### config.mk
export PLATFORM = ihp-sg13g2
export DESIGN_NAME = data_mem_arbiter
export DESIGN_NICKNAME = d
export VERILOG_FILES = /design/src/rtl/data_mem_arb_pkg.sv /design/src/rtl/rr_arbiter2.sv /design/src/rtl/data_mem_arbiter.sv
export SDC_FILE = /design/constraint.sdc
export NUM_CORES = 1
export LEC_CHECK = 0
export ABC_AREA = 1
export BUFFER_PORTS_ARGS = -buffer_cell sg13g2_buf_2
export CORE_MARGIN = 22
export CORE_UTILIZATION = 53
export CTS_CLUSTER_SIZE = 7
export DETAILED_ROUTE_END_ITERATION = 16
export GPL_ROUTABILITY_DRIVEN = 0
export PLACE_DENSITY = 0.88
export SYNTH_ARGS = -nofsm -noshare
export SYNTH_HDL_FRONTEND = slang
export SYNTH_HIERARCHICAL = 1
export SYNTH_SLANG_ARGS = --single-unit
### constraint.sdc
create_clock -name clk -period 1.5 [get_ports clk]
set_input_delay 0.075 -clock clk [delete_from_list [all_inputs] [get_ports clk]]
set_output_delay 0.075 -clock clk [all_outputs]
set_load 0.02 [all_outputs]
### src/rtl/data_mem_arb_pkg.sv
// Shared types and constants for the data memory arbiter.
// Requester ids index the {m1, m0} request vector.
package data_mem_arb_pkg;

  typedef enum logic [1:0] {
    IDLE   = 2'd0,
    ACCESS = 2'd1,
    RESP   = 2'd2
  } state_t;

  localparam int MEM_DEPTH_DEF = 256;

  localparam logic REQ_CPU = 1'b0;
  localparam logic REQ_DBG = 1'b1;

endpackage

### src/rtl/rr_arbiter2.sv
// Two-way round-robin arbiter, combinational grant, registered last_grant.
// No backpressure: a grant is issued whenever enabled and any request is high.
module rr_arbiter2
  import data_mem_arb_pkg::*;
(
  input  logic       clk,
  input  logic       rst,
  input  logic [1:0] req,
  input  logic       grant_en,
  output logic [1:0] grant,
  output logic       winner,
  output logic       last_grant
);

  always_comb begin
    winner = REQ_CPU;
    grant  = 2'b00;
    case (req)
      2'b01:   winner = REQ_CPU;
      2'b10:   winner = REQ_DBG;
      2'b11:   winner = ~last_grant;
      default: winner = REQ_CPU;
    endcase
    if (grant_en && (req != 2'b00)) begin
      grant = (winner == REQ_DBG) ? 2'b10 : 2'b01;
    end
  end

  // Reset to the debug port so the CPU wins the first tie.
  always_ff @(posedge clk) begin
    if (rst) begin
      last_grant <= REQ_DBG;
    end else if (grant != 2'b00) begin
      last_grant <= winner;
    end
  end

endmodule

### src/rtl/data_mem_arbiter.sv
// Arbitrates CPU/debug access to the data memory; ack two cycles after grant.
// Requesters hold req until ack; one access per three cycles.
module data_mem_arbiter
  import data_mem_arb_pkg::*;
#(
  parameter int ADDR_W    = 16,
  parameter int DATA_W    = 32,
  parameter int MEM_DEPTH = MEM_DEPTH_DEF
) (
  input  logic              clk,
  input  logic              rst,
  input  logic              m0_req,
  input  logic              m0_we,
  input  logic [ADDR_W-1:0] m0_addr,
  input  logic [DATA_W-1:0] m0_wdata,
  output logic              m0_ack,
  output logic [DATA_W-1:0] m0_rdata,
  output logic              m0_err,
  input  logic              m1_req,
  input  logic              m1_we,
  input  logic [ADDR_W-1:0] m1_addr,
  input  logic [DATA_W-1:0] m1_wdata,
  output logic              m1_ack,
  output logic [DATA_W-1:0] m1_rdata,
  output logic              m1_err,
  output logic [ADDR_W-1:0] mem_addr,
  output logic              mem_we,
  output logic [DATA_W-1:0] mem_wdata,
  input  logic [DATA_W-1:0] mem_rdata,
  output logic              busy
);

  state_t            state_q, state_d;
  logic [ADDR_W-1:0] addr_q;
  logic [DATA_W-1:0] wdata_q;
  logic              we_q;
  logic              owner_q;
  logic [DATA_W-1:0] rdata_q;
  logic              err_q;
  logic [1:0]        grant;
  logic              winner;
  logic              last_grant;
  logic              in_range;

  rr_arbiter2 u_arb (
    .clk        (clk),
    .rst        (rst),
    .req        ({m1_req, m0_req}),
    .grant_en   (state_q == IDLE),
    .grant      (grant),
    .winner     (winner),
    .last_grant (last_grant)
  );

  // Extra bit keeps the compare correct even if MEM_DEPTH == 2**ADDR_W.
  assign in_range = {1'b0, addr_q} < (ADDR_W+1)'(MEM_DEPTH);

  always_ff @(posedge clk) begin
    if (rst) state_q <= IDLE;
    else     state_q <= state_d;
  end

  always_comb begin
    state_d = state_q;
    case (state_q)
      IDLE:    if (grant != 2'b00) state_d = ACCESS;
      ACCESS:  state_d = RESP;
      RESP:    state_d = IDLE;
      default: state_d = IDLE;
    endcase
  end

  always_ff @(posedge clk) begin
    if (rst) begin
      addr_q  <= '0;
      wdata_q <= '0;
      we_q    <= 1'b0;
      owner_q <= REQ_CPU;
      rdata_q <= '0;
      err_q   <= 1'b0;
    end else begin
      if (grant != 2'b00) begin
        owner_q <= winner;
        if (winner == REQ_DBG) begin
          we_q    <= m1_we;
          addr_q  <= m1_addr;
          wdata_q <= m1_wdata;
        end else begin
          we_q    <= m0_we;
          addr_q  <= m0_addr;
          wdata_q <= m0_wdata;
        end
      end
      if (state_q == ACCESS) begin
        rdata_q <= (we_q || !in_range) ? '0 : mem_rdata;
        err_q   <= !in_range;
      end
    end
  end

  // Memory write is level-sensitive, so write-enable is confined to ACCESS.
  always_comb begin
    mem_addr  = addr_q;
    mem_wdata = wdata_q;
    mem_we    = (state_q == ACCESS) && we_q && in_range;
    busy      = (state_q != IDLE);
    m0_ack    = (state_q == RESP) && (owner_q == REQ_CPU);
    m1_ack    = (state_q == RESP) && (owner_q == REQ_DBG);
    m0_rdata  = m0_ack ? rdata_q : '0;
    m1_rdata  = m1_ack ? rdata_q : '0;
    m0_err    = m0_ack && err_q;
    m1_err    = m1_ack && err_q;
  end

endmodule

==> reports/metrics.yaml, run 1 <==
track_usage_pct: 13.5
ys_ff_latch: 86
core_um2: 16700
yosys.area.top_type_share_pct: 46.8
finalCriticalPeriod_ns: 1.46
synthTopCellsByArea: "dfrbpq_1, o21ai_1, nand3_1"
total_power_mw: 6.40
dr_wl_metal4_mm: 2.88
cellPowerDensity_nw_per_um2: 456
wl_per_cell_um: 28.2
grt_pass1_vias: 5985
rsz0062_at_grt: "true"
fin_tns_setup_ns: 0
syn_to_final_growth_pct: 56.0
drt_iter0_markers: 552
wirelength_metal2_mm: 15.4
dominantRegCellSynth: "dfrbpq_1"
slew_viol_final: 0
grt_start_max_net_pins: 17
ys_warn_count: 4
diodes: 0
fin_skew_ns: 0.00580
vias: 6217
via_per_inst: 5.62
cts_tree: "done"
critPathMaxFanout: 6
fin_area_um2: 14000
dp_cells: 964
yosysMostFrequentCell: "o21ai_1"
p_seq_share_pct: 55.1
fp.dieW_um: 174
hpwl_mm: 19.6
critPathMaxStageDelay_ns: 0.40
dr_wl_metal3_mm: 12.9
synth_common_cells: "o21ai_1, dfrbpq_1, nand3_1"
synthCells: 602
hold_class: "input port to flip-flop"
antenna_found_initial: 0
drt-total-wl_mm: 31.2
p_leak_nw: 305
worst_pin_slew_ns: 0.254
worstPathArrival_ns: 1.66
cts_buffer_depth: 2
internal-power_mw: 4.88
drv_fanout: 1
hold_viol_final: 0
fin_crit_sh_pct: 97.3
clock_latency_ns: 0.34
synth_area_um2: 9000
dieArea_um2: 30400
firstDrtPassIters: 5
tapCellCount: 0
worstPathRequired_ns: 1.70
setup_viol: 0
fin_ws_ns: 0.0400
htree_levels: 4
cts_root_buf: "buf_4"
die_h_um: 174
slew_headroom_pct: 89.9
antenna_left: 0
rows: 34
grt-ovfl-total: 0
p_comb_share_pct: 22.5
status: "finished with violations"
finish.utilization_pct: 84.0
cts_num_sinks: 86
p_clk_share_pct: 22.4
fillers: 571
swShare_pct: 23.7
hold_slack_ns: 0.00993
fin_cells: 1106
cp_slowest_cell: "dlygate4sd3_1"
syn_area_per_cell_um2: 14.9
portBuffers: 251
violations: "fanout limit"
drive_gt1_share_pct: 28.9
ioPinCount: 252
drc: 0
p_switching_mw: 1.52
numCtsBuffers: 17
placed_area_um2: 11700
clk_pin_slew_ns: 0.04
ys_seq_area_share_pct: 46.8
max-cap-violations: 0
floorplan.initialDensity_pct: 53.8
synth_top_area_cell: "dfrbpq_1"
end_kind: "flip-flop"
grt_pass1_wl_mm: 45.4
ir_worst_vdd_v: 0.00643
max_freq_mhz: 685
crit_type: "flip-flop to flip-flop"
cp-start-kind: "flip-flop"
ys_types: 23
pre_cts_ws_ns: 0.309
nNetsFinal: 1232
path_cells: "nand2_2 -> nand2_2 -> inv_2 -> inv_4 -> buf_1 -> buf_2 -> o21ai_1 -> dlygate4sd3_1 -> o21ai_1"
final cells by class:
type                       count  area (um^2)  area share, %
timing repair buffer         445         4730           33.7
sequential                    86         4210           30.0
multi-input combinational    419         3770           26.9
tie                           86          624           4.45
clock buffer                  17          392           2.79
inverter                      43          254           1.81
clock inverter                10         54.4          0.388
final timing paths:
kind / start / slack, ns / cells after the start / end
worst min register to register: mem_addr[2]$_SDFFE_PP0P_ / 0.30 / 2 / mem_addr[2]$_SDFFE_PP0P_
worst min-delay path: mem_rdata[23] / 0.01 / 4 / rdata_q[23]$_SDFFE_PP0P_
worst max-delay path: u_arb/last_grant$_SDFFE_PP1P_ / 0.04 / 9 / mem_addr[12]$_SDFFE_PP0P_
worst max register to register: u_arb/last_grant$_SDFFE_PP1P_ / 0.04 / 9 / mem_addr[12]$_SDFFE_PP0P_
power by group through the flow:
stage	clock network, mW	logic (mW)	registers (mW)
2_1_floorplan	0	0.685	3.62
3_3_place_gp	0	1.08	3.54
3_5_place_dp	0	1.10	3.54
4_1_cts	1.44	1.33	3.51
5_1_grt	1.53	1.54	3.54
6_report	1.43	1.44	3.53
cells in the final DEF, fill, tap and decap left out, types with 5 or more instances in the layout:
cell type,count
buf_2,259
dlygate4sd3_1,112
o21ai_1,102
dfrbpq_1,86
tiehi,86
nand3_1,81
nor2_1,77
buf_1,72
nand2b_1,49
inv_1,46
nand2_1,36
nor2b_1,32
a21oi_2,28
buf_8,16
a21oi_1,6
inv_2,5
worst max-delay path: cells and delay by family (launching register included):
family / cells / cell delay [ns]
compound gates: 2 / 0.20
buf+inv: 5 / 0.80
flops: 1 / 0.20
simple gates: 2 / 0.11
state kept, by name (all words and copies together) (netlist names):
register,flops
state_q,2
u_arb/last_grant,1
err_q,1
mem_addr,16
owner_q,1
we_q,1
rdata_q,32
mem_wdata,32
what timing repair did:
action	in CTS	in global routing
endpoints found under the hold margin	77	1
setup buffers	0	3
hold buffers	111	1
endpoints found under the setup margin	0	28
gates resized for setup	0	14
routing by layer:
layer	part of all wire [%]	vias up	global-route usage, %
Metal1	-	2961	-
Metal2	49	2847	34.7
Metal3	41	405	19.4
Metal4	9.2	4	2.06
Metal5	0.12	-	0
cell families after synthesis:
| kind of cell | after synthesis | share of synthesized area, % |
|---|---|---|
| AO/OA/AOI/OAI | 136 | 15.4 |
| buffers and inverters | 95 | 11.1 |
| flip-flops | 86 | 46.8 |
| other | 2 | 0.161 |
| AND/OR/NAND/NOR | 283 | 26.5 |
No activity file was read; power rests on OpenSTA's default activity.
==> inputs of run 2 (changes only) <==
ABC_AREA = unset   (was 1)
CORE_UTILIZATION = 52   (was 53)
PLACE_DENSITY = 0.89   (was 0.88)
==> reports/metrics.yaml, run 2 <==
critPathMaxStageDelay_ns: 0.39  # about the same
antenna_left: 0  # unchanged
hold_depth: 4  # unchanged
max_freq_mhz: 697  # +1.8%
ys_types: 23  # unchanged
path_cells: "nand2_2 -> and2_2 -> buf_1 -> buf_1 -> a21oi_1 -> dlygate4sd3_1 -> o21ai_1"
synthCells: 520  # -14%
status: "finished with violations"
fin_skew_ns: 0.00604  # +0.000238 ns
tapCellCount: 0  # unchanged
reg2reg_to: "mem_wdata[15]$_SDFFE_PP0P_"
slew_viol_final: 0  # unchanged
syn_area_per_cell_um2: 15.8  # +6.0%
floorplan.initialDensity_pct: 52.5  # -1.3 points
dr_wl_metal3_mm: 11.8  # -8.4%
max-cap-violations: 0  # unchanged
htree_levels: 4  # unchanged
dieArea_um2: 28900  # -5.0%
synthTopCellsByArea: "dfrbpq_1, and2_1, a21oi_1"
cts_tree: "done"
ys_warn_count: 4  # unchanged
drive_gt1_share_pct: 29.2  # +0.28 points
crit_family: "buffers and inverters"
cp_slowest_cell: "dlygate4sd3_1"
finalCriticalPeriod_ns: 1.43  # -0.0263 ns
wl_per_cell_um: 30.0  # +6.5%
fillers: 484  # -15%
violations: "fanout limit"
synth_common_cells: "dfrbpq_1, and2_1, a21oi_1, nand2_1"
diodes: 0  # unchanged
via_per_inst: 5.63  # +0.11%
crit_type: "flip-flop to flip-flop"
metal4_usage_pct: 2.23  # +0.17 points
grt_pass1_wl_mm: 42.9  # -5.6%
worstPathRequired_ns: 1.70  # about the same
min_to: "mem_wdata[5]$_SDFFE_PP0P_"
critPathMaxFanout: 8  # +2
grt_pass1_vias: 5659  # -5.4%
track_usage_pct: 13.6  # +0.054 points
antenna_found_initial: 0  # unchanged
drv_fanout: 1  # unchanged
drt-total-wl_mm: 30.6  # -1.8%
dr_wl_metal4_mm: 3.37  # +17%
die_h_um: 170  # -2.5%
cts_root_buf: "buf_4"
fin_tns_setup_ns: 0  # unchanged
synth_top_area_cell: "dfrbpq_1"
ys_ff_latch: 86  # unchanged
cellPowerDensity_nw_per_um2: 442  # -2.9%
cp-start-kind: "flip-flop"
yosys.area.top_type_share_pct: 51.1  # +4.3 points
fin_crit_sh_pct: 95.6  # -1.8 points
min_from: "m0_wdata[5]"
portBuffers: 251  # unchanged
grt_start_max_net_pins: 17  # unchanged
clock_latency_ns: 0.34  # about the same
hold_viol_final: 0  # unchanged
drc: 0  # unchanged
top_usage_layer: "Metal2"
slew_headroom_pct: 92.4  # +2.6 points
final_cell_mix: "buf_2, dlygate4sd3_1, tiehi"
hold_slack_ns: 0.0207  # +0.0107 ns
metal3_usage_pct: 17.6  # -1.7 points
crit_top_cell: "buf_1"
drt_iter0_markers: 489  # -11%
ir_worst_vdd_v: 0.0105  # +63%
clk_pin_slew_ns: 0.04  # about the same
worst_pin_slew_ns: 0.190  # -0.0639 ns
cts_buffer_depth: 2  # unchanged
ioPinCount: 252  # unchanged
synth_area_um2: 8240  # -8.4%
timing.rr.start: "u_arb/last_grant$_SDFFE_PP1P_"
dominantRegCellSynth: "dfrbpq_1"
layout_commonest_cell: "buf_2"
fp.dieW_um: 170  # -2.5%
use_metal2_pct: 37.0  # +2.3 points
cp_num_buf_inv: 3  # -2
nNetsFinal: 1146  # -7.0%
setup_viol: 0  # unchanged
yosysMostFrequentCell: "dfrbpq_1"
reg2reg_slack_ns: 0.07  # +0.03 ns
ys_seq_area_share_pct: 51.1  # +4.3 points
rr_worst_depth: 7  # -2
numCtsBuffers: 17  # unchanged
p_leak_nw: 278  # -8.8%
hold_class: "input port to flip-flop"
vias: 5740  # -7.7%
firstDrtPassIters: 4  # -1
cts_num_sinks: 86  # unchanged
core_um2: 15700  # -6.2%
hpwl_mm: 19.0  # -3.1%
syn_to_final_growth_pct: 63.9
wirelength_metal2_mm: 15.5  # +0.31%
grt-ovfl-total: 0  # unchanged
worstPathArrival_ns: 1.64  # -0.02 ns
rows: 33  # -2.9%
end_kind: "flip-flop"
## run 2: cell types whose count changed in the layout (fill, tap and decap cells not counted), sizes merged, moves of 2 or more
cell	delta
nor4	+2
nor2b	+17
inv	-8
o21ai	-51
nand3	-80
nor3	+33
a21oi	+18
nand2	+14
nand2b	-49
buf	-15
and2	+69
a21o	+34
nor2	-75
or2	+2
## run 2: repair_timing
item / in CTS / in global routing
gates resized for setup: 2 / 13
pin swaps: 0 / 4
hold buffers: 111 / 2
setup endpoints to repair: 20 / 53
setup buffers: 1 / 5
hold endpoints to repair: 81 / 2
## run 2: tightest hold or removal path, delay by kind of cell
family	cells	cell delay, ns
compound gates	2	0.12
buf+inv	1	0.06
simple gates	1	0.07
## run 2: stage by stage
stage               power, mW  setup slack, ns  std cells  area (um^2)  util, %
floorplan                3.90            0.314        604         8850        -
finish                   5.97           0.0663       1020        13500     86.1
CTS                      5.87           0.0127       1013        13400     85.3
global route             6.16          -0.0140       1020        13500     86.1
global placement         4.22            0.254        874        11100     70.8
detailed placement       4.26            0.161        874        11100     70.8
## run 2: cell families after synthesis
logic type             after synthesis  synth area share [%]
AOI/OAI and AO/OA                  137                  16.6
buffers and inverters               77                  8.70
DFF                                 86                  51.1
other                                2                 0.176
and+or+nand+nor                    218                  23.4
## run 2: power breakdown
part           switching [mW]  total [mW]  internal [mW]
Combinational           0.555        1.09          0.531
Clock                   0.609        1.43          0.824
Sequential             0.0916        3.45           3.36
## run 2: layout make-up
| class | instances | area, um^2 | area share (%) |
|---|---|---|---|
| clock buffer | 17 | 392 | 2.90 |
| clock inverter | 10 | 54.4 | 0.403 |
| inverter | 35 | 191 | 1.41 |
| multi-input combinational | 355 | 3310 | 24.5 |
| sequential | 86 | 4210 | 31.2 |
| tie | 86 | 624 | 4.62 |
| timing repair buffer | 431 | 4710 | 34.9 |
## run 2: layer usage
metal	vias to the layer above	part of all wire, %
Metal1	2670	-
Metal2	2655	50
Metal3	407	38
Metal4	8	11
Metal5	-	0.065
## run 2: how the worst max path moves through the flow
| stage | start | endpoint | depth (start not counted) |
|---|---|---|---|
| finish | u_arb/last_grant$_SDFFE_PP1P_ | mem_wdata[15]$_SDFFE_PP0P_ | 7 |
| global route | state_q[1]$_SDFFE_PP0P_ | mem_wdata[23]$_SDFFE_PP0P_ | 9 |
| CTS | state_q[1]$_SDFFE_PP0P_ | m1_rdata[27] | 6 |
| detailed placement | state_q[1]$_SDFFE_PP0P_ | mem_wdata[6]$_SDFFE_PP0P_ | 9 |
| global placement | state_q[1]$_SDFFE_PP0P_ | mem_wdata[7]$_SDFFE_PP0P_ | 9 |
| floorplan | state_q[1]$_SDFFE_PP0P_ | mem_addr[0]$_SDFFE_PP0P_ | 9 |
==> inputs of run 3 (changes only) <==
CORE_UTILIZATION = 30   (was 52)
PLACE_DENSITY = unset   (was 0.89)
==> reports/metrics.yaml, run 3 (synthesis results as in run 2) <==
crit_type: "flip-flop to primary output"
firstDrtPassIters: 4  # unchanged
core_um2: 26900  # +72%
wl_per_cell_um: 24.9  # -17%
finalCriticalPeriod_ns: 1.37  # -0.0659 ns
grt-ovfl-total: 0  # unchanged
cts_buffer_depth: 2  # unchanged
antenna_left: 0  # unchanged
status: "finished with violations"
cp-start-kind: "flip-flop"
htree_levels: 4  # unchanged
drt-total-wl_mm: 24.0  # -22%
cellPowerDensity_nw_per_um2: 520  # +18%
max-cap-violations: 0  # unchanged
antenna_found_initial: 0  # unchanged
grt_pass1_vias: 4910  # -13%
setup_viol: 0  # unchanged
end_kind: "primary output"
portBuffers: 251  # unchanged
numCtsBuffers: 17  # unchanged
drc: 0  # unchanged
max_freq_mhz: 731  # +4.8%
grt_pass1_wl_mm: 35.3  # -18%
clk_pin_slew_ns: 0.03  # about the same
worstPathArrival_ns: 1.29  # -0.35 ns
violations: "fanout limit"
ioPinCount: 252  # unchanged
final_cell_mix: "buf_2, dfrbpq_1, tiehi"
track_usage_pct: 7.27  # -6.3 points
rsz0062_at_grt: "false"
metal4_usage_pct: 0  # -2.2 points
hold_viol_final: 0  # unchanged
top_usage_layer: "Metal2"
tapCellCount: 0  # unchanged
layout_commonest_cell: "buf_2"
dr_wl_metal3_mm: 11.8  # +0.34%
die_h_um: 210  # +23%
fin_crit_sh_pct: 91.2  # -4.4 points
grt_start_max_net_pins: 17  # unchanged
fin_skew_ns: 0.00574  # -0.000299 ns
vias: 4609  # -20%
ir_worst_vdd_v: 0.00595  # -43%
critPathMaxFanout: 8  # unchanged
nNetsFinal: 1087  # -5.1%
hold_class: "input port to flip-flop"
floorplan.initialDensity_pct: 30.6  # -22 points
worstPathRequired_ns: 1.42  # -0.28 ns
diodes: 0  # unchanged
rows: 43  # +30%
cts_root_buf: "buf_8"
finish.utilization_pct: 47.7  # -38 points
clock_latency_ns: 0.30  # -0.04 ns
hpwl_mm: 19.3  # +1.6%
p_leak_nw: 967  # +250%
wirelength_metal2_mm: 11.9  # -23%
fin_tns_setup_ns: 0  # unchanged
use_metal2_pct: 16.5  # -20 points
cts_tree: "done"
dr_wl_metal4_um: 241  # -93%
slew_viol_final: 0  # unchanged
slew_headroom_pct: 91.3  # -1.1 points
drt_iter0_markers: 135  # -72%
syn_to_final_growth_pct: 56.0
drv_fanout: 1  # unchanged
fp.dieW_um: 210  # +23%
drive_gt1_share_pct: 29.2  # about the same
worst_pin_slew_ns: 0.217  # +0.0270 ns
via_per_inst: 4.80  # -15%
metal3_usage_pct: 12.9  # -4.7 points
dieArea_um2: 44000  # +52%
cts_num_sinks: 86  # unchanged
## run 3: changes by cell type in the layout (fill, tap and decap cells not counted), sizes merged
cell | previous run | this run
buf | 335 | 333
dlygate4sd3 | 113 | 56
## run 3: routing by layer
layer	vias up	part of all wire, %
Metal1	2558	-
Metal2	1998	50
Metal5	-	0
Metal4	0	1.0
Metal3	53	49
## run 3: worst paths after layout
kind / from / cells past startpoint / endpoint / slack (ns)
max: state_q[1]$_SDFFE_PP0P_ / 5 / m1_rdata[4] / 0.13
min: m1_wdata[28] / 3 / mem_wdata[28]$_SDFFE_PP0P_ / 0.01
max reg2reg: state_q[1]$_SDFFE_PP0P_ / 9 / mem_wdata[12]$_SDFFE_PP0P_ / 0.16
min reg2reg: mem_wdata[21]$_SDFFE_PP0P_ / 2 / mem_wdata[21]$_SDFFE_PP0P_ / 0.28
## run 3: what timing repair did
| action | 4_1_cts | 5_1_grt |
|---|---|---|
| endpoints found under the setup margin | 16 | 0 |
| setup buffers | 0 | 0 |
| gates resized for setup | 1 | 0 |
| hold buffers | 54 | 2 |
| hold endpoints to repair | 54 | 2 |
## run 3: power by group
| group | internal (mW) | total (mW) | switching, mW |
|---|---|---|---|
| Combinational | 0.419 | 0.891 | 0.472 |
| Clock | 1.61 | 2.35 | 0.737 |
| Sequential | 3.37 | 3.44 | 0.0779 |
## run 3: final cells by class
| class | count | area, um^2 |
|---|---|---|
| Multi-Input combinational cell | 355 | 3300 |
| Clock inverter | 10 | 54.4 |
| Sequential cell | 86 | 4210 |
| Timing Repair Buffer | 372 | 3720 |
| Tie cell | 86 | 624 |
| Fill cell | 1628 | 14100 |
| Inverter | 35 | 191 |
| Clock buffer | 17 | 749 |
## run 3: critical path: stages (launching register included)
cell	delay (ns)
dfrbpq_1	0.19
nor2b_1	0.12
and2_1	0.24
buf_1	0.20
and2_1	0.13
buf_2	0.11
## run 3: through the flow
| stage | hold slack (ns) | std cells | setup WS [ns] | power [mW] | area, um^2 |
|---|---|---|---|---|---|
| floorplan | 0.172 | 604 | 0.314 | 3.90 | 8850 |
| CTS | 0.00126 | 959 | 0.0932 | 6.76 | 12800 |
| finish | 0.0145 | 961 | 0.132 | 6.69 | 12900 |
| detailed placement | 0.263 | 878 | 0.139 | 4.28 | 11100 |
| global route | 0.000817 | 961 | 0.0158 | 6.95 | 12900 |
| global placement | 0.263 | 878 | 0.208 | 4.27 | 11100 |
